--- src/rtl/mc_pkg.sv ---
// Shared encodings for the multicycle MIPS-subset controller: states, opcodes,
// Funct codes, ALU operation codes and datapath mux select codes.
package mc_pkg;

  typedef enum logic [3:0] {
    S_RESET  = 4'd0,
    S_FETCH  = 4'd1,
    S_DECODE = 4'd2,
    S_MEMADR = 4'd3,
    S_MEMRD  = 4'd4,
    S_MEMWB  = 4'd5,
    S_MEMWR  = 4'd6,
    S_EXEC   = 4'd7,
    S_ALUWB  = 4'd8,
    S_BRANCH = 4'd9,
    S_ADDIEX = 4'd10,
    S_ADDIWB = 4'd11,
    S_JUMP   = 4'd12
  } state_t;

  localparam logic [5:0] OP_RTYPE = 6'b000000;
  localparam logic [5:0] OP_LW    = 6'b100011;
  localparam logic [5:0] OP_SW    = 6'b101011;
  localparam logic [5:0] OP_BEQ   = 6'b000100;
  localparam logic [5:0] OP_ADDI  = 6'b001000;
  localparam logic [5:0] OP_J     = 6'b000010;

  localparam logic [5:0] FN_ADD = 6'b100000;
  localparam logic [5:0] FN_SUB = 6'b100010;
  localparam logic [5:0] FN_AND = 6'b100100;
  localparam logic [5:0] FN_OR  = 6'b100101;
  localparam logic [5:0] FN_SLT = 6'b101010;

  localparam logic [2:0] ULA_AND = 3'b000;
  localparam logic [2:0] ULA_OR  = 3'b001;
  localparam logic [2:0] ULA_ADD = 3'b010;
  localparam logic [2:0] ULA_SUB = 3'b110;
  localparam logic [2:0] ULA_SLT = 3'b111;

  localparam logic [1:0] ALUOP_ADD   = 2'b00;
  localparam logic [1:0] ALUOP_SUB   = 2'b01;
  localparam logic [1:0] ALUOP_FUNCT = 2'b10;

  localparam logic [1:0] SRCB_RD2 = 2'b00;
  localparam logic [1:0] SRCB_ONE = 2'b01;
  localparam logic [1:0] SRCB_IMM = 2'b10;

  localparam logic [1:0] PCSRC_ULA    = 2'b00;
  localparam logic [1:0] PCSRC_ALUOUT = 2'b01;
  localparam logic [1:0] PCSRC_JUMP   = 2'b10;

endpackage

--- src/rtl/multicycle_ctrl_if.sv ---
// Controller <-> datapath bundle: instruction fields and flags in, strobes,
// mux selects and debug outputs back. master = controller side.
interface multicycle_ctrl_if #(parameter int CNT_W = 8);

  logic             en;
  logic [5:0]       OP;
  logic [5:0]       Funct;
  logic             Zero;

  logic             PCEn;
  logic             IorD;
  logic             MemWrite;
  logic             IRWrite;
  logic             RegDst;
  logic             MemtoReg;
  logic             RegWrite;
  logic             ULASrcA;
  logic [1:0]       ULASrcB;
  logic [2:0]       ULAControl;
  logic [1:0]       PCSrc;
  logic [3:0]       State;
  logic             Illegal;
  logic [CNT_W-1:0] Retired;

  modport master (
    input  en, OP, Funct, Zero,
    output PCEn, IorD, MemWrite, IRWrite, RegDst, MemtoReg, RegWrite,
           ULASrcA, ULASrcB, ULAControl, PCSrc, State, Illegal, Retired
  );

  modport slave (
    output en, OP, Funct, Zero,
    input  PCEn, IorD, MemWrite, IRWrite, RegDst, MemtoReg, RegWrite,
           ULASrcA, ULASrcB, ULAControl, PCSrc, State, Illegal, Retired
  );

endinterface

--- src/rtl/multicycle_ctrl_alu_decoder.sv ---
// ALU operation decoder: fixed add/sub for address and branch steps,
// Funct-driven operation for R-type execute.
module alu_decoder
  import mc_pkg::*;
(
  input  logic [1:0] ALUOp,
  input  logic [5:0] Funct,
  output logic [2:0] ULAControl,
  output logic       illegal_funct
);

  // NOTE: every output gets a default before the case so no path leaves it
  // unassigned; otherwise synthesis infers a latch.
  always_comb begin
    ULAControl    = ULA_ADD;
    illegal_funct = 1'b0;
    case (ALUOp)
      ALUOP_SUB:   ULAControl = ULA_SUB;
      ALUOP_FUNCT: begin
        case (Funct)
          FN_ADD:  ULAControl = ULA_ADD;
          FN_SUB:  ULAControl = ULA_SUB;
          FN_AND:  ULAControl = ULA_AND;
          FN_OR:   ULAControl = ULA_OR;
          FN_SLT:  ULAControl = ULA_SLT;
          default: illegal_funct = 1'b1;
        endcase
      end
      default:     ULAControl = ULA_ADD;
    endcase
  end

endmodule

--- src/rtl/multicycle_ctrl.sv ---
// Multicycle control FSM for the 8-bit MIPS-subset datapath, with step enable
// for single-stepping on the board and a retired-instruction counter.
module multicycle_ctrl
  import mc_pkg::*;
#(
  parameter bit USE_EN = 1'b1,
  parameter int CNT_W  = 8
) (
  input  logic               clk,
  input  logic               rst,
  multicycle_ctrl_if.master  bus
);

  state_t           state_q, state_d, state_nxt;
  logic             step;
  logic             pc_write, branch, ir_write, reg_write, mem_write;
  logic             illegal_op, retire_from;
  logic [1:0]       alu_op;
  logic [2:0]       ula_ctrl;
  logic             illegal_funct;
  logic [CNT_W-1:0] retired_q;

  assign step = USE_EN ? bus.en : 1'b1;

  alu_decoder u_alu_decoder (
    .ALUOp        (alu_op),
    .Funct        (bus.Funct),
    .ULAControl   (ula_ctrl),
    .illegal_funct(illegal_funct)
  );

  // NOTE: state registers use non-blocking assignments so every flop samples
  // the pre-edge value; the reset branch is asynchronous via the sensitivity list.
  always_ff @(posedge clk or posedge rst) begin
    if (rst) state_q <= S_RESET;
    else     state_q <= state_d;
  end

  always_comb begin
    state_nxt    = S_FETCH;
    pc_write     = 1'b0;
    branch       = 1'b0;
    ir_write     = 1'b0;
    reg_write    = 1'b0;
    mem_write    = 1'b0;
    illegal_op   = 1'b0;
    retire_from  = 1'b0;
    bus.IorD     = 1'b0;
    bus.RegDst   = 1'b0;
    bus.MemtoReg = 1'b0;
    bus.ULASrcA  = 1'b0;
    bus.ULASrcB  = SRCB_RD2;
    bus.PCSrc    = PCSRC_ULA;
    alu_op       = ALUOP_ADD;
    case (state_q)
      S_RESET:  state_nxt = S_FETCH;
      S_FETCH: begin
        ir_write    = 1'b1;
        pc_write    = 1'b1;
        bus.ULASrcB = SRCB_ONE;
        state_nxt   = S_DECODE;
      end
      S_DECODE: begin
        bus.ULASrcB = SRCB_IMM;
        case (bus.OP)
          OP_LW, OP_SW: state_nxt = S_MEMADR;
          OP_RTYPE:     state_nxt = S_EXEC;
          OP_BEQ:       state_nxt = S_BRANCH;
          OP_ADDI:      state_nxt = S_ADDIEX;
          OP_J:         state_nxt = S_JUMP;
          default:      illegal_op = 1'b1;
        endcase
      end
      S_MEMADR: begin
        bus.ULASrcA = 1'b1;
        bus.ULASrcB = SRCB_IMM;
        state_nxt   = (bus.OP == OP_LW) ? S_MEMRD : S_MEMWR;
      end
      S_MEMRD: begin
        bus.IorD  = 1'b1;
        state_nxt = S_MEMWB;
      end
      S_MEMWB: begin
        bus.MemtoReg = 1'b1;
        reg_write    = 1'b1;
        retire_from  = 1'b1;
      end
      S_MEMWR: begin
        bus.IorD    = 1'b1;
        mem_write   = 1'b1;
        retire_from = 1'b1;
      end
      S_EXEC: begin
        bus.ULASrcA = 1'b1;
        alu_op      = ALUOP_FUNCT;
        state_nxt   = S_ALUWB;
      end
      S_ALUWB: begin
        bus.RegDst  = 1'b1;
        reg_write   = 1'b1;
        retire_from = 1'b1;
      end
      S_BRANCH: begin
        bus.ULASrcA = 1'b1;
        bus.PCSrc   = PCSRC_ALUOUT;
        alu_op      = ALUOP_SUB;
        branch      = 1'b1;
        retire_from = 1'b1;
      end
      S_ADDIEX: begin
        bus.ULASrcA = 1'b1;
        bus.ULASrcB = SRCB_IMM;
        state_nxt   = S_ADDIWB;
      end
      S_ADDIWB: begin
        reg_write   = 1'b1;
        retire_from = 1'b1;
      end
      S_JUMP: begin
        bus.PCSrc   = PCSRC_JUMP;
        pc_write    = 1'b1;
        retire_from = 1'b1;
      end
      default:  state_nxt = S_FETCH;
    endcase
    state_d = step ? state_nxt : state_q;
  end

  // Strobes commit only on an enabled step, giving one commit per button press.
  assign bus.PCEn       = step & (pc_write | (branch & bus.Zero));
  assign bus.IRWrite    = step & ir_write;
  assign bus.RegWrite   = step & reg_write;
  assign bus.MemWrite   = step & mem_write;
  assign bus.Illegal    = step & (illegal_op | ((state_q == S_EXEC) & illegal_funct));
  assign bus.ULAControl = (state_q == S_RESET) ? 3'b000 : ula_ctrl;
  assign bus.State      = state_q;

  always_ff @(posedge clk or posedge rst) begin
    if (rst)                      retired_q <= '0;
    else if (step && retire_from) retired_q <= retired_q + 1'b1;
  end

  assign bus.Retired = retired_q;

endmodule

--- src/flat_wrapper.sv ---
// flat-port wrapper written by rule: the top's interface ports become plain ports
module multicycle_ctrl_flat import mc_pkg::*;
#(
  parameter bit USE_EN = 1'b1,
  parameter int CNT_W  = 8
)
  (clk, rst, bus_en, bus_OP, bus_Funct, bus_Zero, bus_PCEn, bus_IorD, bus_MemWrite, bus_IRWrite, bus_RegDst, bus_MemtoReg, bus_RegWrite, bus_ULASrcA, bus_ULASrcB, bus_ULAControl, bus_PCSrc, bus_State, bus_Illegal, bus_Retired);
  multicycle_ctrl_if #(.CNT_W(CNT_W)) bus_i ();
  input  logic clk;
  input  logic rst;
  input wire logic [$bits(bus_i.en)-1:0] bus_en;
  input wire logic [$bits(bus_i.OP)-1:0] bus_OP;
  input wire logic [$bits(bus_i.Funct)-1:0] bus_Funct;
  input wire logic [$bits(bus_i.Zero)-1:0] bus_Zero;
  output wire logic [$bits(bus_i.PCEn)-1:0] bus_PCEn;
  output wire logic [$bits(bus_i.IorD)-1:0] bus_IorD;
  output wire logic [$bits(bus_i.MemWrite)-1:0] bus_MemWrite;
  output wire logic [$bits(bus_i.IRWrite)-1:0] bus_IRWrite;
  output wire logic [$bits(bus_i.RegDst)-1:0] bus_RegDst;
  output wire logic [$bits(bus_i.MemtoReg)-1:0] bus_MemtoReg;
  output wire logic [$bits(bus_i.RegWrite)-1:0] bus_RegWrite;
  output wire logic [$bits(bus_i.ULASrcA)-1:0] bus_ULASrcA;
  output wire logic [$bits(bus_i.ULASrcB)-1:0] bus_ULASrcB;
  output wire logic [$bits(bus_i.ULAControl)-1:0] bus_ULAControl;
  output wire logic [$bits(bus_i.PCSrc)-1:0] bus_PCSrc;
  output wire logic [$bits(bus_i.State)-1:0] bus_State;
  output wire logic [$bits(bus_i.Illegal)-1:0] bus_Illegal;
  output wire logic [$bits(bus_i.Retired)-1:0] bus_Retired;
  assign bus_i.en = bus_en;
  assign bus_i.OP = bus_OP;
  assign bus_i.Funct = bus_Funct;
  assign bus_i.Zero = bus_Zero;
  assign bus_PCEn = bus_i.PCEn;
  assign bus_IorD = bus_i.IorD;
  assign bus_MemWrite = bus_i.MemWrite;
  assign bus_IRWrite = bus_i.IRWrite;
  assign bus_RegDst = bus_i.RegDst;
  assign bus_MemtoReg = bus_i.MemtoReg;
  assign bus_RegWrite = bus_i.RegWrite;
  assign bus_ULASrcA = bus_i.ULASrcA;
  assign bus_ULASrcB = bus_i.ULASrcB;
  assign bus_ULAControl = bus_i.ULAControl;
  assign bus_PCSrc = bus_i.PCSrc;
  assign bus_State = bus_i.State;
  assign bus_Illegal = bus_i.Illegal;
  assign bus_Retired = bus_i.Retired;
  multicycle_ctrl #(.USE_EN(USE_EN), .CNT_W(CNT_W)) u_core (.clk(clk), .rst(rst), .bus(bus_i));
endmodule
--- config.mk ---
export PLATFORM = ihp-sg13g2
export DESIGN_NAME = multicycle_ctrl_flat
export DESIGN_NICKNAME = d
export VERILOG_FILES = /design/src/rtl/mc_pkg.sv /design/src/rtl/multicycle_ctrl_if.sv /design/src/rtl/multicycle_ctrl_alu_decoder.sv /design/src/rtl/multicycle_ctrl.sv /design/src/flat_wrapper.sv
export SDC_FILE = /design/constraint.sdc
export NUM_CORES = 1
export LEC_CHECK = 0
export ABC_CLOCK_PERIOD_IN_PS = 1200
export BUFFER_PORTS_ARGS = -buffer_cell sg13g2_buf_2
export CORE_AREA = 20 20 83 86
export CTS_CLUSTER_DIAMETER = 150
export CTS_CLUSTER_SIZE = 4
export DETAILED_ROUTE_END_ITERATION = 6
export DIE_AREA = 0 0 103 106
export PLACE_DENSITY = 0.73
export SLEW_MARGIN = 20
export SYNTH_ARGS = -nofsm -noshare
export SYNTH_HDL_FRONTEND = slang
export SYNTH_SLANG_ARGS = --single-unit
--- constraint.sdc ---
create_clock -name clk -period 1.2 [get_ports clk]
set_input_delay 0.06 -clock clk [delete_from_list [all_inputs] [get_ports clk]]
set_output_delay 0.06 -clock clk [all_outputs]
set_load 0.005 [all_outputs]
--- ihp-sg13g2_excerpts/config.mk ---
# From ihp-sg13g2/config.mk (excerpt)
# A value set with ?= is a default, which the design's own settings replace.
export DONT_USE_CELLS += \
sg13g2_lgcp_1 \
sg13g2_sighold \
sg13g2_slgcp_1 \
sg13g2_dfrbp_2
export MIN_ROUTING_LAYER    ?= Metal2
export MAX_ROUTING_LAYER    ?= Metal5
--- ihp-sg13g2_excerpts/tech.lef ---
# From ihp-sg13g2/lef/sg13g2_tech.lef (excerpt)
LAYER Metal2
  TYPE ROUTING ;
  DIRECTION VERTICAL ;
  PITCH 0.48 ;
  WIDTH 0.20 ;
END Metal2
LAYER Metal3
  TYPE ROUTING ;
  DIRECTION HORIZONTAL ;
  PITCH 0.42 ;
  WIDTH 0.20 ;
END Metal3
LAYER Metal4
  TYPE ROUTING ;
  DIRECTION VERTICAL ;
  PITCH 0.48 ;
  WIDTH 0.20 ;
END Metal4
LAYER Metal5
  TYPE ROUTING ;
  DIRECTION HORIZONTAL ;
  PITCH 0.42 ;
  WIDTH 0.20 ;
END Metal5
# From ihp-sg13g2/lef/sg13g2_stdcell.lef (excerpt)
SITE CoreSite
  CLASS CORE ;
  SIZE 0.48 BY 3.78 ;
END CoreSite
--- ihp-sg13g2_excerpts/setRC.tcl ---
# From ihp-sg13g2/setRC.tcl (excerpt)
# kohm/um and pF/um, for estimates until the routed wires are extracted.
set_layer_rc -layer Metal2 -resistance 2.53519E-03 -capacitance 1.69121E-04
set_layer_rc -layer Metal3 -resistance 1.54329E-03 -capacitance 1.82832E-04
set_layer_rc -layer Metal4 -resistance 6.31424E-04 -capacitance 1.66454E-04
set_layer_rc -layer Metal5 -resistance 6.84051E-04 -capacitance 8.57431E-05
set_wire_rc -signal -resistance 2.07259E-03 -capacitance 1.73072E-04
set_wire_rc -clock -resistance 2.48603E-03 -capacitance 1.44812E-04
--- ihp-sg13g2_excerpts/cells.lib ---
/* An excerpt, not the whole library; the values are those that the flow read. It holds, for a
   selection of cell families, the type with the most total area after synthesis of run 1. It also
   covers part of the worst setup path after layout of run 1. Some of that path's arcs have their
   delay table, with only the index points near the path's slews and loads. Of an arc's conditions,
   only those that set its delay on the path are kept. Further tables are examples, with their first
   few index points only. Everything else is left out. */
/* ihp-sg13g2/lib/sg13g2_stdcell_typ_1p20V_25C.lib */
library (sg13g2_stdcell_typ_1p20V_25C) {
  delay_model : table_lookup;
  capacitive_load_unit (1,pf);
  leakage_power_unit : "1pW";
  time_unit : "1ns";
  voltage_unit : "1V";
  nom_temperature : 25;
  nom_voltage : 1.2;
  operating_conditions (sg13g2_stdcell_typ_1p20V_25C) {
    process : 1;
    temperature : 25;
    voltage : 1.2;
  }
  power_lut_template (POWER_7x7ds1) {
    variable_1 : input_transition_time;
    variable_2 : total_output_net_capacitance;
  }
  lu_table_template (TIMING_DELAY_7x7ds1) {
    variable_1 : input_net_transition;
    variable_2 : total_output_net_capacitance;
  }
  power_lut_template (passive_POWER_7x1ds1) {
    variable_1 : input_transition_time;
  }
  cell (sg13g2_a21oi_1) {
    area : 9.072;
    cell_leakage_power : 114.477;
    pin (Y) {
      direction : "output";
      function : "!((A1*A2)+B1)";
      timing () {
        related_pin : "B1";
        timing_sense : negative_unate;
        timing_type : combinational;
        when : "(A1 * !A2)";
        cell_rise (TIMING_DELAY_7x7ds1) {
          index_1 ("0.0186, 0.0966");
          index_2 ("0.001, 0.0234, 0.039");
          values ( \
            "0.0442518, 0.177882, 0.26846", \
            "0.0714742, 0.213119, 0.303945" \
          );
        }
      }
    }
    pin (A1) {
      direction : "input";
      capacitance : 0.00301392;
    }
    pin (A2) {
      direction : "input";
      capacitance : 0.00304949;
    }
    pin (B1) {
      direction : "input";
      capacitance : 0.00287829;
    }
  }
  cell (sg13g2_a21oi_2) {
    area : 14.5152;
    pin (Y) {
      direction : "output";
      function : "!((A1*A2)+B1)";
      timing () {
        related_pin : "B1";
        timing_sense : negative_unate;
        timing_type : combinational;
        when : "(A1 * !A2)";
        cell_rise (TIMING_DELAY_7x7ds1) {
          index_1 ("0.0186, 0.0966");
          index_2 ("0.001, 0.0468");
          values ( \
            "0.0401992, 0.177198", \
            "0.0660543, 0.212434" \
          );
        }
      }
    }
    pin (A1) {
      direction : "input";
      capacitance : 0.00581304;
    }
    pin (A2) {
      direction : "input";
      capacitance : 0.00608028;
    }
    pin (B1) {
      direction : "input";
      capacitance : 0.00564011;
    }
  }
  cell (sg13g2_buf_2) {
    area : 9.072;
    pin (X) {
      direction : "output";
      function : "A";
      timing () {
        related_pin : "A";
        timing_sense : positive_unate;
        timing_type : combinational;
        cell_rise (TIMING_DELAY_7x7ds1) {
          index_1 ("0.0186, 0.0966");
          index_2 ("0.001, 0.0468");
          values ( \
            "0.0560683, 0.126202", \
            "0.0935084, 0.164723" \
          );
        }
      }
    }
    pin (A) {
      direction : "input";
      capacitance : 0.00261926;
    }
  }
  cell (sg13g2_dfrbpq_1) {
    area : 48.9888;
    cell_leakage_power : 510.516;
    pin (Q) {
      direction : "output";
      function : "IQ";
    }
    pin (CLK) {
      direction : "input";
      capacitance : 0.00276968;
      internal_power () {
        rise_power (passive_POWER_7x1ds1) {
          index_1 ("0.0186, 0.0966, 0.174");
          values ( \
            "0.0110468, 0.0106605, 0.0106869" \
          );
        }
      }
    }
    pin (D) {
      direction : "input";
      capacitance : 0.00141962;
    }
    pin (RESET_B) {
      direction : "input";
      capacitance : 0.00508666;
    }
    ff (IQ,IQN) {
      clear : "RESET_B'";
      clocked_on : "CLK";
      next_state : "D";
    }
  }
  cell (sg13g2_dfrbpq_2) {
    area : 50.8032;
    pin (Q) {
      direction : "output";
      function : "IQ";
      timing () {
        related_pin : "CLK";
        timing_sense : non_unate;
        timing_type : rising_edge;
        cell_fall (TIMING_DELAY_7x7ds1) {
          index_1 ("0.0186, 0.0966");
          index_2 ("0.001, 0.0468");
          values ( \
            "0.166796, 0.229169", \
            "0.204373, 0.266674" \
          );
        }
      }
    }
    pin (CLK) {
      direction : "input";
      capacitance : 0.00277906;
    }
    pin (D) {
      direction : "input";
      capacitance : 0.00142328;
    }
    pin (RESET_B) {
      direction : "input";
      capacitance : 0.00513072;
    }
    ff (IQ,IQN) {
      clear : "RESET_B'";
      clocked_on : "CLK";
      next_state : "D";
    }
  }
  cell (sg13g2_nand2b_1) {
    area : 9.072;
    cell_leakage_power : 128.618;
    pin (Y) {
      direction : "output";
      function : "!(!A_N*B)";
    }
    pin (A_N) {
      direction : "input";
      capacitance : 0.00224218;
    }
    pin (B) {
      direction : "input";
      capacitance : 0.00302537;
    }
  }
  cell (sg13g2_nand2b_2) {
    area : 14.5152;
    pin (Y) {
      direction : "output";
      function : "!(!A_N*B)";
      timing () {
        related_pin : "A_N";
        timing_sense : positive_unate;
        timing_type : combinational;
        cell_fall (TIMING_DELAY_7x7ds1) {
          index_1 ("0.0186, 0.0966");
          index_2 ("0.001, 0.0468");
          values ( \
            "0.0842136, 0.188233", \
            "0.122387, 0.226631" \
          );
        }
      }
    }
    pin (A_N) {
      direction : "input";
      capacitance : 0.00219968;
    }
    pin (B) {
      direction : "input";
      capacitance : 0.00561566;
    }
  }
  cell (sg13g2_nor2_1) {
    area : 7.2576;
    cell_leakage_power : 82.9235;
    pin (Y) {
      direction : "output";
      function : "!(A+B)";
    }
    pin (A) {
      direction : "input";
      capacitance : 0.00304068;
    }
    pin (B) {
      direction : "input";
      capacitance : 0.00291906;
    }
  }
  cell (sg13g2_o21ai_1) {
    area : 9.072;
    cell_leakage_power : 126.64;
    pin (Y) {
      direction : "output";
      function : "!((A1+A2)*B1)";
      timing () {
        related_pin : "A1";
        timing_sense : negative_unate;
        timing_type : combinational;
        cell_fall (TIMING_DELAY_7x7ds1) {
          index_1 ("0.0186, 0.0966");
          index_2 ("0.001, 0.0234");
          values ( \
            "0.0463427, 0.141384", \
            "0.0732122, 0.176555" \
          );
        }
      }
      internal_power () {
        related_pin : "B1";
        rise_power (POWER_7x7ds1) {
          index_1 ("0.0186, 0.0966");
          index_2 ("0.001, 0.0234");
          values ( \
            "0.00172614, 0.00224959", \
            "0.00156982, 0.00200902" \
          );
        }
      }
    }
    pin (A1) {
      direction : "input";
      capacitance : 0.00337155;
    }
    pin (A2) {
      direction : "input";
      capacitance : 0.0033406;
    }
    pin (B1) {
      direction : "input";
      capacitance : 0.00320963;
    }
  }
  cell (sg13g2_or3_1) {
    area : 12.7008;
    pin (X) {
      direction : "output";
      function : "(A+B+C)";
      timing () {
        related_pin : "C";
        timing_sense : positive_unate;
        timing_type : combinational;
        cell_fall (TIMING_DELAY_7x7ds1) {
          index_1 ("0.0186, 0.0966");
          index_2 ("0.001, 0.0234, 0.039");
          values ( \
            "0.11264, 0.18736, 0.225768", \
            "0.141305, 0.216676, 0.254781" \
          );
        }
      }
    }
    pin (A) {
      direction : "input";
      capacitance : 0.00259423;
    }
    pin (B) {
      direction : "input";
      capacitance : 0.00252763;
    }
    pin (C) {
      direction : "input";
      capacitance : 0.00240308;
    }
  }
}
* Word-level counts from Yosys, hierarchy flattened
Index checks and enable logic that the tools add are counted.
** Word-level totals
- Register bits :: 12
- Input port bits :: 16
** Operators by class
- Reductions and logical operators :: 12
- Bitwise logic cells :: 9
- Equal/unequal tests :: 24
- Add/subtract/negate cells :: 1
- Muxes and demuxes :: 23
** Operators by type and width (number)
- $eq A6 B6 Y1 const B :: 7
- $pmux W4 S6 :: 1
- $eq A4 B4 Y1 const B :: 5
- $pmux W4 S5 :: 1
- $eq A4 B3 Y1 const B :: 4
- $mux W1 :: 14
- $pmux W2 S2 :: 3
- $pmux W3 S4 :: 1
- $reduce_or A6 Y1 :: 2
- $add A8 B1 Y8 const B :: 1
- $eq A4 B2 Y1 const B :: 2
- $and A1 B1 Y1 :: 7
- $eq A6 B2 Y1 const B :: 1
- $eq A6 B3 Y1 const B :: 1
- $eq A6 B4 Y1 const B :: 1
- $logic_not A6 Y1 :: 1
- $pmux W3 S2 :: 1
- $reduce_or A2 Y1 :: 3
- $reduce_or A3 Y1 :: 2
- $reduce_or A5 Y1 :: 1
- $eq A4 B1 Y1 const B :: 1
- $logic_not A4 Y1 :: 1
- $reduce_or A4 Y1 :: 1
- $mux W3 :: 1
- 5 further kinds :: 6

* Depth between registers and ports, before layout
Gate-level depths: netlist of run 1.
- Depth in word-level cells :: 7
- Depth in mapped cells :: 6

* Cells and area by module
Synthesis of run 1 repeated with hierarchy kept, for this count alone.
** Unflattened totals
- Cell total of the unflattened synthesis :: 146
- Area total of the unflattened synthesis :: 1866.9 µm²
** Modules (own cells, without submodules)
- multicycle_ctrl :: cells an instance 129, area each 1710.9 µm², instances 1
- alu_decoder :: cells an instance 17, area each 156.0 µm², instances 1

* Worst setup path after synthesis of run 1
No wires, ideal clock.
- Kind :: register to register
- Start :: register u_core.state_q[1], in the netlist u_core.bus.State[1]
- End :: register u_core.retired_q[2], in the netlist u_core.bus.Retired[2]
- Period minus slack after synthesis :: 0.928 ns
- Setup slack :: 0.272 ns
- Arrival time :: 0.805 ns
- Library setup time :: 0.123 ns
- Cell stages (with the launch flop) :: 7
- Cell sequence :: dfrbpq_1 -> buf_8 -> nand2b_2 -> a21oi_2 -> a21o_2 -> nand4_1 -> xnor2_1
** On the way
- Cells in the longest elaborated chain, start to end :: 4
- Elaborated cells on any way between the ends :: 9
** Ends and longest elaborated chain
- from (decl) :: RTL line multicycle_ctrl.sv:14 : state_t state_q, state_d, state_nxt;
- from (signal assigned) :: RTL line multicycle_ctrl.sv:36 : else state_q <= state_d;
- $eq A4 B3 Y1 / $eq A4 B4 Y1 (equally long branches) :: RTL line multicycle_ctrl.sv:55 : case (state_q)
- $reduce_or A6 Y1 (no source line) *
- $mux W1 * :: RTL line multicycle_ctrl.sv:55
- $logic_and A1 B1 Y1 * :: RTL line multicycle_ctrl.sv:140 : else if (step && retire_from) retired_q <= retired_q + 1'b1;
- to (signal assigned) :: RTL line multicycle_ctrl.sv:140
- to (decl) :: RTL line multicycle_ctrl.sv:21 : logic [CNT_W-1:0] retired_q;
Every way passes the cells marked *; elsewhere a longest branch is shown, timed or not.
A chain may end at the register's enable or synchronous reset.

* Worst setup path after layout of run 1
- Start :: register u_core.state_q[3], in the netlist u_core.bus.State[3]
- End :: output bus_Illegal
** On the way
- Cells in the longest elaborated chain, start to end :: 7
- Elaborated cells on any way between the ends :: 10
** Ends and longest elaborated chain
- $eq A4 B4 Y1 / $eq A4 B3 Y1 (equally long branches) :: RTL line multicycle_ctrl.sv:55, multicycle_ctrl.sv:134
- $pmux W2 S2 :: RTL line multicycle_ctrl.sv:55
- $eq A2 B2 Y1 :: RTL line multicycle_ctrl_alu_decoder.sv:17 : case (ALUOp)
- $mux W1 :: RTL line multicycle_ctrl_alu_decoder.sv:17
- $and A1 B1 Y1 :: RTL line multicycle_ctrl.sv:134 : assign bus.Illegal = step & (illegal_op | ((state_q == S_EXEC) & illegal_funct));
- $or A1 B1 Y1 * :: RTL line multicycle_ctrl.sv:134
- $and A1 B1 Y1 * :: RTL line multicycle_ctrl.sv:134
- to (decl) :: RTL line flat_wrapper.sv:27 : output wire logic [$bits(bus_i.Illegal)-1:0] bus_Illegal;
Marks and branches as above.

* The excerpt's cells in the synthesized netlist of run 1
** Cells by type
- dfrbpq_1 :: number 12, area of all instances 587.9 µm²
- o21ai_1 :: number 14, area of all instances 127.0 µm²
- a21oi_1 :: number 13, area of all instances 117.9 µm²
- nor2_1 :: number 14, area of all instances 101.6 µm²
- nand2b_1 :: number 9, area of all instances 81.6 µm²
- nand2b_2 :: number 2, area of all instances 29.0 µm²
- a21oi_2 :: number 1, area of all instances 14.5 µm²
- or3_1 :: number 1, area of all instances 12.7 µm²
- buf_2 :: number 1, area of all instances 9.1 µm²
- types not in the excerpt (18) :: number 66, area of all instances 664.0 µm²
- total :: number 133, area of all instances 1745.3 µm²

* Worst setup path after layout of run 1, arc by arc
Loads are pin plus wire capacitance. Wire resistance can move a delay away from a plain table lookup.
** Start of the path
- Kind :: register to output
- Launch clock arrival :: 0.1667 ns
** Arcs
- dfrbpq_2 :: arc CLK to Q, edge in and out rise to fall, input wire delay 0.0000 ns, slew at the input 0.0711 ns, fanout 8, output load 0.0350 pF, cell delay 0.2379 ns, arrival at the output 0.4047 ns
- nand2b_2 :: arc A_N to Y, edge in and out fall to fall, input wire delay 0.0003 ns, slew at the input 0.0662 ns, fanout 3, output load 0.0140 pF, cell delay 0.1371 ns, arrival at the output 0.5421 ns
- or3_1 :: arc C to X, edge in and out fall to fall, input wire delay 0.0002 ns, slew at the input 0.0670 ns, fanout 3, output load 0.0175 pF, cell delay 0.1857 ns, arrival at the output 0.7279 ns
- a21oi_2 :: arc B1 to Y, edge in and out fall to rise, input wire delay 0.0003 ns, slew at the input 0.0792 ns, fanout 2, output load 0.0109 pF, cell delay 0.0913 ns, arrival at the output 0.8195 ns
- o21ai_1 :: arc A1 to Y, edge in and out rise to fall, input wire delay 0.0001 ns, slew at the input 0.0768 ns, fanout 1, output load 0.0041 pF, cell delay 0.0803 ns, arrival at the output 0.8999 ns
- a21oi_1 :: arc B1 to Y, edge in and out fall to rise, input wire delay 0.0000 ns, slew at the input 0.0486 ns, fanout 1, output load 0.0038 pF, cell delay 0.0717 ns, arrival at the output 0.9716 ns
- buf_2 :: arc A to X, edge in and out rise to rise, input wire delay 0.0000 ns, slew at the input 0.0616 ns, fanout 1, output load 0.0074 pF, cell delay 0.0865 ns, arrival at the output 1.0582 ns
** End of the path
- Arrival time :: 1.0583 ns
- Required time :: 1.1400 ns
- Setup slack :: 0.0817 ns

==> impl_metrics.csv, run 1 <==
group,metric,value,unit
clock_tree,cts_buffers,3,
placed_design,place_congestion,0.526,
power_and_ir_drop,power_density,866,nW/um^2
clock_tree,cts_max_path_buffers,2,
global_routing,globalRoutemetal3Util,0.0764,
placed_design,dpl.cell_count,182,
sta,hold_violations,0,
power_and_ir_drop,ir_drop,6.76,mV
finish,nets,204,
setup_path,crit_start,"u_core.bus.State[3]$_DFFE_PP0P_",
sta,maxSlewViolCount,0,
sta,setup_tns,0,ps
placed_design,port_buffers,43,
clock_tree,clk_latency,170,ps
global_routing,gr-usage-all-layers,0.0574,
synth,ys_types,27,
setup_path,cp.required,1140,ps
sta,clock.fmax,894,MHz
drt,firstDrtPassIters,4,
synth,avgSynthCellArea,13.1,um^2
power_and_ir_drop,p_leak,107,nW
setup_path,timing.rr.end,"u_core.bus.Retired[4]$_DFFE_PP0P_",
sta,finalSetupViolations,0,
die,initial_core_util,0.463,
drt,viasPerCell,5.94,
synth,ys_warn_count,1,
global_routing,grt.busiest_layer,"Metal2",
drt,drt-initial-drc-count,79,
clock_tree,cts_max_level,1,
clock_tree,cts-root-buf,"buf_2",
global_routing,first_global_vias,1066,
clock_tree,cts_tree,"done",
die,core,3770,um^2
placed_design,dp_hpwl,3780,um
synth,syn_inst,133,
drt,drc,0,
sta,drv_fanout,0,
finish,area_growth_syn_to_layout,27.5,%
drt,wl,4530,um
setup_path,startpoint_type,"flop",
worst_hold_path,min-delay-path-class,"input pin to flop",
sta,period_share,0.932,
worst_hold_path,min_path_cells,3,
die,row_count,16,
clock_tree,clkTransAtPathRegs,70,ps
drt,dr_total_vias,1105,
global_routing,grt_start_max_net_pins,9,
synth,ys_seq_elements,12,
global_routing,grt-ovfl-total,0,
synth,ys_seq_area_frac,0.337,
die,n_tap_cell,0,
global_routing,antenna_found_initial,0,
clock_tree,cts_sinks,12,
sta,worstMarginPinSlew,224,ps
finish,stdcell_count,186,
setup_path,cp-end-kind,"primary output",
global_routing,use_metal2,0.167,
sta,skew,6.85,ps
setup_path,worstPathMaxFanout,8,
sta,period_needed,1120,ps
die,die-area,10900,um^2
global_routing,grt_pass1_wl,7010,um
sta,max-slew-margin-rel,0.911,
die,dieHeight,106,um
drt,antenna_left,0,
setup_path,cp.arrival,1060,ps
run,max_cap_viol_count,0,
finish,drive_gt1_frac,0.323,
finish,n_antenna_cell,0,
clock_tree,holdBufCountCts,0,
die,die_width,103,um
setup_path,rrSetupSlack,130,ps
setup_path,reg2regPathDepth,5,
die,ios,44,
synth,ys.flop_type,"dfrbpq_1",
sta,rsz0062_at_grt,"false",
synth,syn-cell-area,1750,um^2
synth,synth_nets,149,
setup_path,crit_path_end,"bus_Illegal",
setup_path,reg2reg_from,"u_core.bus.State[1]$_DFFE_PP0P_",
global_routing,gr-usage-metal4,0,
outcome,status,"complete, no violations",
setup_path,path_class,"flop to primary output",
drt,avgRoutedWirePerCell,24.3,um
[layout by cell type, fill, tap and decap left out, types with 4 or more instances in the layout]
cell	netlist	final
a21oi_1	13	12
buf_1	3	9
buf_2	1	48
dfrbpq_1	12	10
inv_1	9	8
nand2_1	9	9
nand2b_1	9	8
nand3_1	5	5
nand4_1	4	4
nor2_1	14	14
nor4_1	6	6
o21ai_1	14	14
xnor2_1	5	5
xor2_1	4	4
[flip-flops by register name, summed over array words and instances, names as in the netlist]
signal / count
u_core.bus.Retired: 8
u_core.bus.State: 4
[layout make-up]
type                       instances  area (um^2)
multi-input combinational        107         1070
sequential                        12          591
clock buffer                       3         27.2
timing repair buffer              55          488
fill                             218         1550
inverter                           9         50.8
[power breakdown]
| group | internal [mW] | total, mW | switching [mW] |
|---|---|---|---|
| registers | 0.732 | 0.845 | 0.113 |
| logic | 0.438 | 0.953 | 0.515 |
| clock network | 0.0501 | 0.129 | 0.0790 |
[metal layers]
metal,up-vias,routed length [um]
Metal1,580,-
Metal5,-,0
Metal3,21,1800
Metal2,504,2630
Metal4,0,101
[timing repair]
action / 4_1_cts / 5_1_grt
setup buffers: 0 / 1
setup endpoints to repair: 0 / 3
resized for setup: 0 / 6
[critical path: stages (launching register included)]
cell,delay [ps]
dfrbpq_2,240
nand2b_2,140
or3_1,190
a21oi_2,90
o21ai_1,80
a21oi_1,70
buf_2,90
[synth_stat cells (4+ instances only)]
| library cell | n | area, um^2 |
|---|---|---|
| a21oi_1 | 13 | 118 |
| nand2_1 | 9 | 65.3 |
| xor2_1 | 4 | 58.1 |
| dfrbpq_1 | 12 | 588 |
| inv_1 | 9 | 49.0 |
| nand3_1 | 5 | 45.4 |
| nor4_1 | 6 | 65.3 |
| nor2_1 | 14 | 102 |
| o21ai_1 | 14 | 127 |
| xnor2_1 | 5 | 72.6 |
| nand4_1 | 4 | 43.5 |
| nand2b_1 | 9 | 81.6 |
[metrics by stage]
step	utilization	setup slack, ps	hold slack, ps	area, um^2	power [mW]
floorplan	-	272	206	1750	1.37
global placement	0.574	210	272	2160	1.75
detailed placement	0.574	194	272	2160	1.77
CTS	0.581	0.0711	135	2190	1.90
global route	0.590	1.04	139	2230	2.06
finish	0.590	81.7	141	2230	1.93
[how the worst min path moves through the flow]
stage | endpoint | startpoint | slack (ps)
after global routing | u_core.bus.Retired[2]$_DFFE_PP0P_ | bus_en | 140
after CTS | u_core.bus.Retired[2]$_DFFE_PP0P_ | bus_en | 140
final | u_core.bus.Retired[2]$_DFFE_PP0P_ | bus_en | 140
after floorplan | bus_ULAControl[0] | bus_Funct[0] | 210
after global placement | u_core.bus.Retired[7]$_DFFE_PP0P_ | u_core.bus.Retired[7]$_DFFE_PP0P_ | 270
after detailed placement | u_core.bus.Retired[7]$_DFFE_PP0P_ | u_core.bus.Retired[7]$_DFFE_PP0P_ | 270
[cell families (layout without fill, tap and decap cells)]
logic type	count (synthesis)	count (layout)	share of synthesized area
flip-flops	12	12	0.337
AO/OA/AOI/OAI	35	35	0.197
AND/OR/NAND/NOR	63	63	0.332
XOR/XNOR	9	9	0.0748
buffers and inverters	14	67	0.0593
(Power assumes the default switching activity.)
==> inputs of run 2 (changes only) <==
--- a/config.mk
+++ b/config.mk
@@ -5,6 +5,7 @@
 export SDC_FILE = /design/constraint.sdc
 export NUM_CORES = 1
 export LEC_CHECK = 0
+export ABC_AREA = 1
 export ABC_CLOCK_PERIOD_IN_PS = 1200
 export BUFFER_PORTS_ARGS = -buffer_cell sg13g2_buf_2
 export CORE_AREA = 20 20 83 86
@@ -12,7 +13,7 @@
 export CTS_CLUSTER_SIZE = 4
 export DETAILED_ROUTE_END_ITERATION = 6
 export DIE_AREA = 0 0 103 106
-export PLACE_DENSITY = 0.73
+export PLACE_DENSITY = 0.74
 export SLEW_MARGIN = 20
 export SYNTH_ARGS = -nofsm -noshare
 export SYNTH_HDL_FRONTEND = slang
==> impl_metrics.csv, run 2 <==
group,metric,value,unit
outcome,status,"complete, no violations",
drt,avgRoutedWirePerCell,20.4,um
drt,antenna_left,0,
synth,syn_inst,147,
drt,wl_metal3,1550,um
drt,wl_metal4,50,um
synth,yosysMostFrequentCell,"nand2_1",
placed_design,place_congestion,0.530,
setup_path,reg2regPathDepth,9,
sta,period_needed,1100,ps
clock_tree,cts_tree,"done",
global_routing,grt_pass1_wl,6490,um
setup_path,cp.arrival,1040,ps
clock_tree,cts_max_path_buffers,2,
die,die_width,103,um
synth,synth_nets,163,
drt,firstDrtPassIters,4,
global_routing,first_global_vias,1037,
drt,wl,4150,um
finish,largest_reg_flops,8,
global_routing,grt-ovfl-total,0,
placed_design,post_dp_cell_area,2150,um^2
global_routing,gr-usage-all-layers,0.0538,
sta,clock.fmax,907,MHz
setup_path,reg2reg_from,"u_core.bus.State[3]$_DFFE_PP0P_",
worst_hold_path,min-delay-path-class,"input pin to flop",
die,die-area,10900,um^2
setup_path,crit_path_end,"bus_ULAControl[0]",
power_and_ir_drop,ir_drop,7.64,mV
synth,avgSynthCellArea,12.0,um^2
finish,n_antenna_cell,0,
drt,viasPerCell,5.21,
sta,finalSetupViolations,0,
synth,ys_seq_elements,12,
power_and_ir_drop,finalPower,1.88,mW
run,max_cap_viol_count,0,
placed_design,dp_hpwl,3530,um
synth,yosysTopAreaCellShare,0.333,
power_and_ir_drop,power_density,831,nW/um^2
drt,dr_total_vias,1062,
clock_tree,clkTransAtPathRegs,60,ps
sta,max-slew-margin-rel,0.922,
synth,synth.area.top_cells,"dfrbpq_1, nand2_1, nand3_1, inv_1, nor2_1",
drt,wl_metal2,2550,um
clock_tree,holdBufCountCts,0,
synth,ys.flop_type,"dfrbpq_1",
global_routing,grt_start_max_net_pins,9,
die,ios,44,
die,dieHeight,106,um
synth,ys_top_cells_by_count,"nand2_1, inv_1, nor2_1, nand3_1, dfrbpq_1",
sta,rsz0062_at_grt,"true",
clock_tree,clk_latency,160,ps
clock_tree,cts_buffers,3,
finish,area_growth_syn_to_layout,28.1,%
setup_path,path_class,"flop to primary output",
drt,drt-initial-drc-count,33,
clock_tree,cts-root-buf,"buf_2",
placed_design,port_buffers,43,
synth,ys_warn_count,1,
die,n_tap_cell,0,
finish,stdcell_count,204,
setup_path,crit_start,"u_core.bus.State[3]$_DFFE_PP0P_",
sta,maxSlewViolCount,0,
finish,final_common_cell,"buf_2",
placed_design,dpl.cell_count,191,
sta,skew,1.49,ps
synth,ys_seq_area_frac,0.333,
clock_tree,cts_max_level,1,
clock_tree,cts_sinks,12,
finish,nets,222,
sta,drv_fanout,0,
setup_path,cp-end-kind,"primary output",
sta,period_share,0.919,
setup_path,startpoint_type,"flop",
setup_path,worstPathMaxFanout,5,
finish,postLayoutCellArea,2260,um^2
synth,synth_top_area_cell,"dfrbpq_1",
finish,final_cell_mix,"buf_2, nand2_1, inv_1",
sta,worstMarginPinSlew,196,ps
finish,drive_gt1_frac,0.358,
global_routing,antenna_found_initial,0,
sta,hold_ws,131,ps
die,row_count,16,
die,initial_core_util,0.468,
sta,hold_violations,0,
power_and_ir_drop,p_leak,104,nW
drt,drc,0,
setup_path,cp.required,1140,ps
synth,syn-cell-area,1770,um^2
die,core,3770,um^2
synth,ys_types,24,
setup_path,timing.rr.end,"u_core.bus.State[3]$_DFFE_PP0P_",
setup_path,rrSetupSlack,130,ps
## run 2: cell families (layout without fill, tap and decap cells)
family / after synthesis / in the layout / share of synthesized area
and+or+nand+nor: 82 / 82 / 0.405
DFF: 12 / 12 / 0.333
AOI/OAI and AO/OA: 19 / 19 / 0.103
buffers and inverters: 27 / 84 / 0.103
xor gates and xnor gates: 7 / 7 / 0.0575
## run 2: stage by stage
step / setup WS [ps] / utilization / TNS (ps)
floorplan: 274 / - / 0
global placement: 150 / 0.570 / 0
detailed placement: 126 / 0.570 / 0
CTS: 26.1 / 0.578 / 0
global route: -8.02 / 0.600 / -8.02
finish: 97.0 / 0.600 / 0
## run 2: final cells by class
type	count	area, um^2
timing repair buffer	55	479
sequential	12	595
multi-input combinational	108	1010
fill	226	1510
inverter	26	158
clock buffer	3	27.2
## run 2: report_power, final
group	internal, mW	switching [mW]
logic	0.398	0.473
registers	0.761	0.129
clock network	0.0499	0.0712
total	1.21	0.673
## run 2: how the worst min path moves through the flow
| stage | endpoint | from | cells past startpoint | slack [ps] |
|---|---|---|---|---|
| 6_report | u_core.bus.State[2]$_DFFE_PP0P_ | bus_en | 2 | 130 |
| 4_1_cts | u_core.bus.State[2]$_DFFE_PP0P_ | bus_en | 2 | 120 |
| 3_3_place_gp | u_core.bus.Retired[7]$_DFFE_PP0P_ | u_core.bus.Retired[7]$_DFFE_PP0P_ | 2 | 290 |
| 3_5_place_dp | u_core.bus.State[2]$_DFFE_PP0P_ | bus_en | 2 | 300 |
| 2_1_floorplan | u_core.bus.State[2]$_DFFE_PP0P_ | bus_en | 1 | 140 |
| 5_1_grt | u_core.bus.State[2]$_DFFE_PP0P_ | bus_en | 2 | 120 |
## run 2: what timing repair did
action | in CTS | in global routing
gates resized for setup | 1 | 5
pin swaps | 0 | 3
setup buffers | 0 | 10
setup endpoints to repair | 1 | 5
## run 2: worst max-delay path, cell delays in order, from the launching register on
cell and delay (ps):
dfrbpq_2 220, inv_4 40, nand2_2 90, nor3_2 170
nor2b_2 160, nand2_1 60, o21ai_1 40, buf_2 100
## run 2: layer usage
metal,vias up,track usage,share of wire
Metal5,-,0,0
Metal4,0,0,0.012
Metal3,12,0.0757,0.37
Metal2,456,0.151,0.61
Metal1,594,-,-
==> inputs of run 3 (changes only) <==
--- a/config.mk
+++ b/config.mk
@@ -13,8 +13,9 @@
 export CTS_CLUSTER_SIZE = 4
 export DETAILED_ROUTE_END_ITERATION = 6
 export DIE_AREA = 0 0 103 106
-export PLACE_DENSITY = 0.74
+export PLACE_DENSITY = 0.78
 export SLEW_MARGIN = 20
 export SYNTH_ARGS = -nofsm -noshare
 export SYNTH_HDL_FRONTEND = slang
+export SYNTH_HIERARCHICAL = 1
 export SYNTH_SLANG_ARGS = --single-unit
==> impl_metrics.csv, run 3 <==
group,metric,value,unit
synth,avgSynthCellArea,11.6,um^2
global_routing,antenna_found_initial,0,
setup_path,worstPathMaxFanout,3,
power_and_ir_drop,power_density,610,nW/um^2
clock_tree,clk_latency,160,ps
drt,drt-initial-drc-count,68,
sta,clock.fmax,817,MHz
sta,hold_violations,0,
setup_path,cp.required,1140,ps
die,n_tap_cell,0,
global_routing,first_global_vias,1246,
worst_hold_path,min-delay-start,"bus_en",
drt,firstDrtPassIters,4,
sta,drv_fanout,0,
synth,ys_seq_elements,12,
synth,synth.area.top_cells,"dfrbpq_1, nand2_1, nand3_1, nor2_1, inv_1",
synth,ys_types,27,
clock_tree,cts_max_path_buffers,2,
finish,largest_reg_flops,8,
die,core,3770,um^2
global_routing,grt_pass1_wl,7720,um
drt,dr_total_vias,1283,
global_routing,grt-ovfl-total,0,
placed_design,port_buffers,43,
sta,finalSetupViolations,1,
finish,drive_gt1_frac,0.362,
clock_tree,cts-root-buf,"buf_2",
clock_tree,cts_tree,"done",
worst_hold_path,min-delay-path-class,"input pin to flop",
outcome,status,"finished with violations",
synth,ys_seq_area_frac,0.307,
sta,period_needed,1220,ps
setup_path,critical-path-top-delay-family,"simple AND/OR/NAND/NOR gates",
setup_path,critPathMaxStageDelay,230,ps
setup_path,reg2reg_from,"u_core/bus.State[0]$_DFFE_PP0P_",
die,row_count,16,
setup_path,slowest_stage,"dfrbpq_2",
setup_path,reg2regPathDepth,7,
synth,ys_warn_count,5,
sta,maxSlewViolCount,0,
drt,wl,4790,um
synth,yosysMostFrequentCell,"nand2_1",
outcome,violations,"negative setup slack",
setup_path,cp-end-kind,"primary output",
setup_path,rrSetupSlack,140,ps
drt,drc,0,
placed_design,dp_hpwl,3870,um
run,max_cap_viol_count,0,
sta,setup_tns,-23.4,ps
global_routing,gr-usage-all-layers,0.0629,
finish,final_common_cell,"buf_2",
worst_hold_path,holdPathEnd,"u_core/bus.State[1]$_DFFE_PP0P_",
sta,layout_setup_ws,-23.4,ps
synth,synth_top_area_cell,"dfrbpq_1",
die,ios,44,
setup_path,cp_cell_sequence,"inv_4 -> nor2_2 -> nand3_1 -> inv_2 -> nand2b_2 -> nor2_2 -> nand3_1 -> nand2_1 -> nor2b_1 -> buf_2",
synth,ys.flop_type,"dfrbpq_1",
placed_design,place_congestion,0.552,
clock_tree,cts_sinks,12,
sta,rsz0062_at_grt,"true",
power_and_ir_drop,p_leak,92.2,nW
finish,stdcell_count,232,
setup_path,path_class,"flop to primary output",
synth,ys_top_cells_by_count,"nand2_1, nand3_1, inv_1, nor2_1, dfrbpq_1",
sta,skew,5.55,ps
setup_path,cp.arrival,1160,ps
clock_tree,cts_max_level,1,
drt,viasPerCell,5.53,
worst_hold_path,min_path_cells,3,
clock_tree,cts_buffers,3,
synth,syn-cell-area,1920,um^2
power_and_ir_drop,ir_drop,11.3,mV
finish,area_growth_syn_to_layout,32.3,%
drt,antenna_left,0,
die,dieHeight,106,um
finish,final_cell_mix,"buf_2, nand2_1, nand3_1",
global_routing,grt_start_max_net_pins,9,
sta,period_share,1.02,
die,initial_core_util,0.508,
setup_path,timing.rr.end,"u_core/bus.Retired[0]$_DFFE_PP0P_",
setup_path,path_buf_inv,3,
sta,max-slew-margin-rel,0.902,
synth,yosysTopAreaCellShare,0.307,
synth,syn_inst,165,
finish,n_antenna_cell,0,
synth,synth_nets,181,
finish,nets,250,
placed_design,dpl.cell_count,213,
die,die_width,103,um
sta,worstMarginPinSlew,245,ps
setup_path,startpoint_type,"flop",
die,die-area,10900,um^2
drt,avgRoutedWirePerCell,20.6,um
clock_tree,clkTransAtPathRegs,70,ps
power_and_ir_drop,finalPower,1.55,mW
[run 3: changes by cell type after synthesis, moves of 3 or more]
cell,previous run,this run
o21ai_1,9,3
nor2_2,5,8
nor3_1,1,6
nand2_1,27,34
nand3_1,14,22
[run 3: how the worst max path moves through the flow]
stage	startpoint	end	slack, ps	depth (start not counted)
2_1_floorplan	u_core/bus.State[2]$_DFFE_PP0P_	bus_Illegal	220	10
3_3_place_gp	u_core/bus.State[0]$_DFFE_PP0P_	bus_ULAControl[0]	80	10
3_5_place_dp	u_core/bus.State[2]$_DFFE_PP0P_	bus_Illegal	50	11
4_1_cts	u_core/bus.State[2]$_DFFE_PP0P_	bus_Illegal	10	11
5_1_grt	u_core/bus.State[2]$_DFFE_PP0P_	bus_ULAControl[0]	-100	10
6_report	u_core/bus.State[2]$_DFFE_PP0P_	bus_ULAControl[0]	-20	10
[run 3: per-stage QoR]
stage	util	hold slack [ps]	area, um^2	worst slack, ps
finish	0.672	130	2540	-23.4
global route	0.672	171	2540	-100
CTS	0.660	131	2490	11.6
detailed placement	0.619	306	2340	50.0
global placement	0.619	310	2340	84.2
floorplan	-	229	1920	215
[run 3: worst register-to-register path: stages, from the launching register on]
cell and delay (ps):
dfrbpq_2 220, buf_2 100, nor2_2 90, nand3_1 120
nand3_1 80, nand2_2 100, nand2_2 110, xor2_1 120
[run 3: area by class of cell]
class	count	area, um^2
clock buffer	3	27.2
fill	200	1240
inverter	24	147
multi-input combinational	127	1200
sequential	12	595
timing repair buffer	66	568
[run 3: cells by family after synthesis]
logic type             after synthesis  synth area share
AND/OR/NAND/NOR                    106             0.482
buffers and inverters               26            0.0851
AO/OA/AOI/OAI                       13            0.0662
flip-flops                          12             0.307
XOR/XNOR                             8            0.0606
[run 3: what timing repair did]
item | 4_1_cts | 5_1_grt
pin swaps | 1 | 11
setup buffers | 15 | 7
gates resized for setup | 11 | 7
setup endpoints to repair | 4 | 10
hold buffers | 0 | 0
[run 3: per-layer routing]
layer | vias to the layer above | part of all wire | wire, um | global-route usage
Metal5 | - | 0 | 0 | 0
Metal4 | 0 | 0.035 | 169 | 0.00138
Metal3 | 38 | 0.39 | 1850 | 0.0816
Metal2 | 573 | 0.58 | 2770 | 0.185
Metal1 | 672 | - | - | -
[run 3: report_power, final]
group | internal (mW) | switching (mW)
Combinational | 0.314 | 0.341
Clock | 0.0502 | 0.0791
Sequential | 0.682 | 0.0823
Total | 1.05 | 0.503
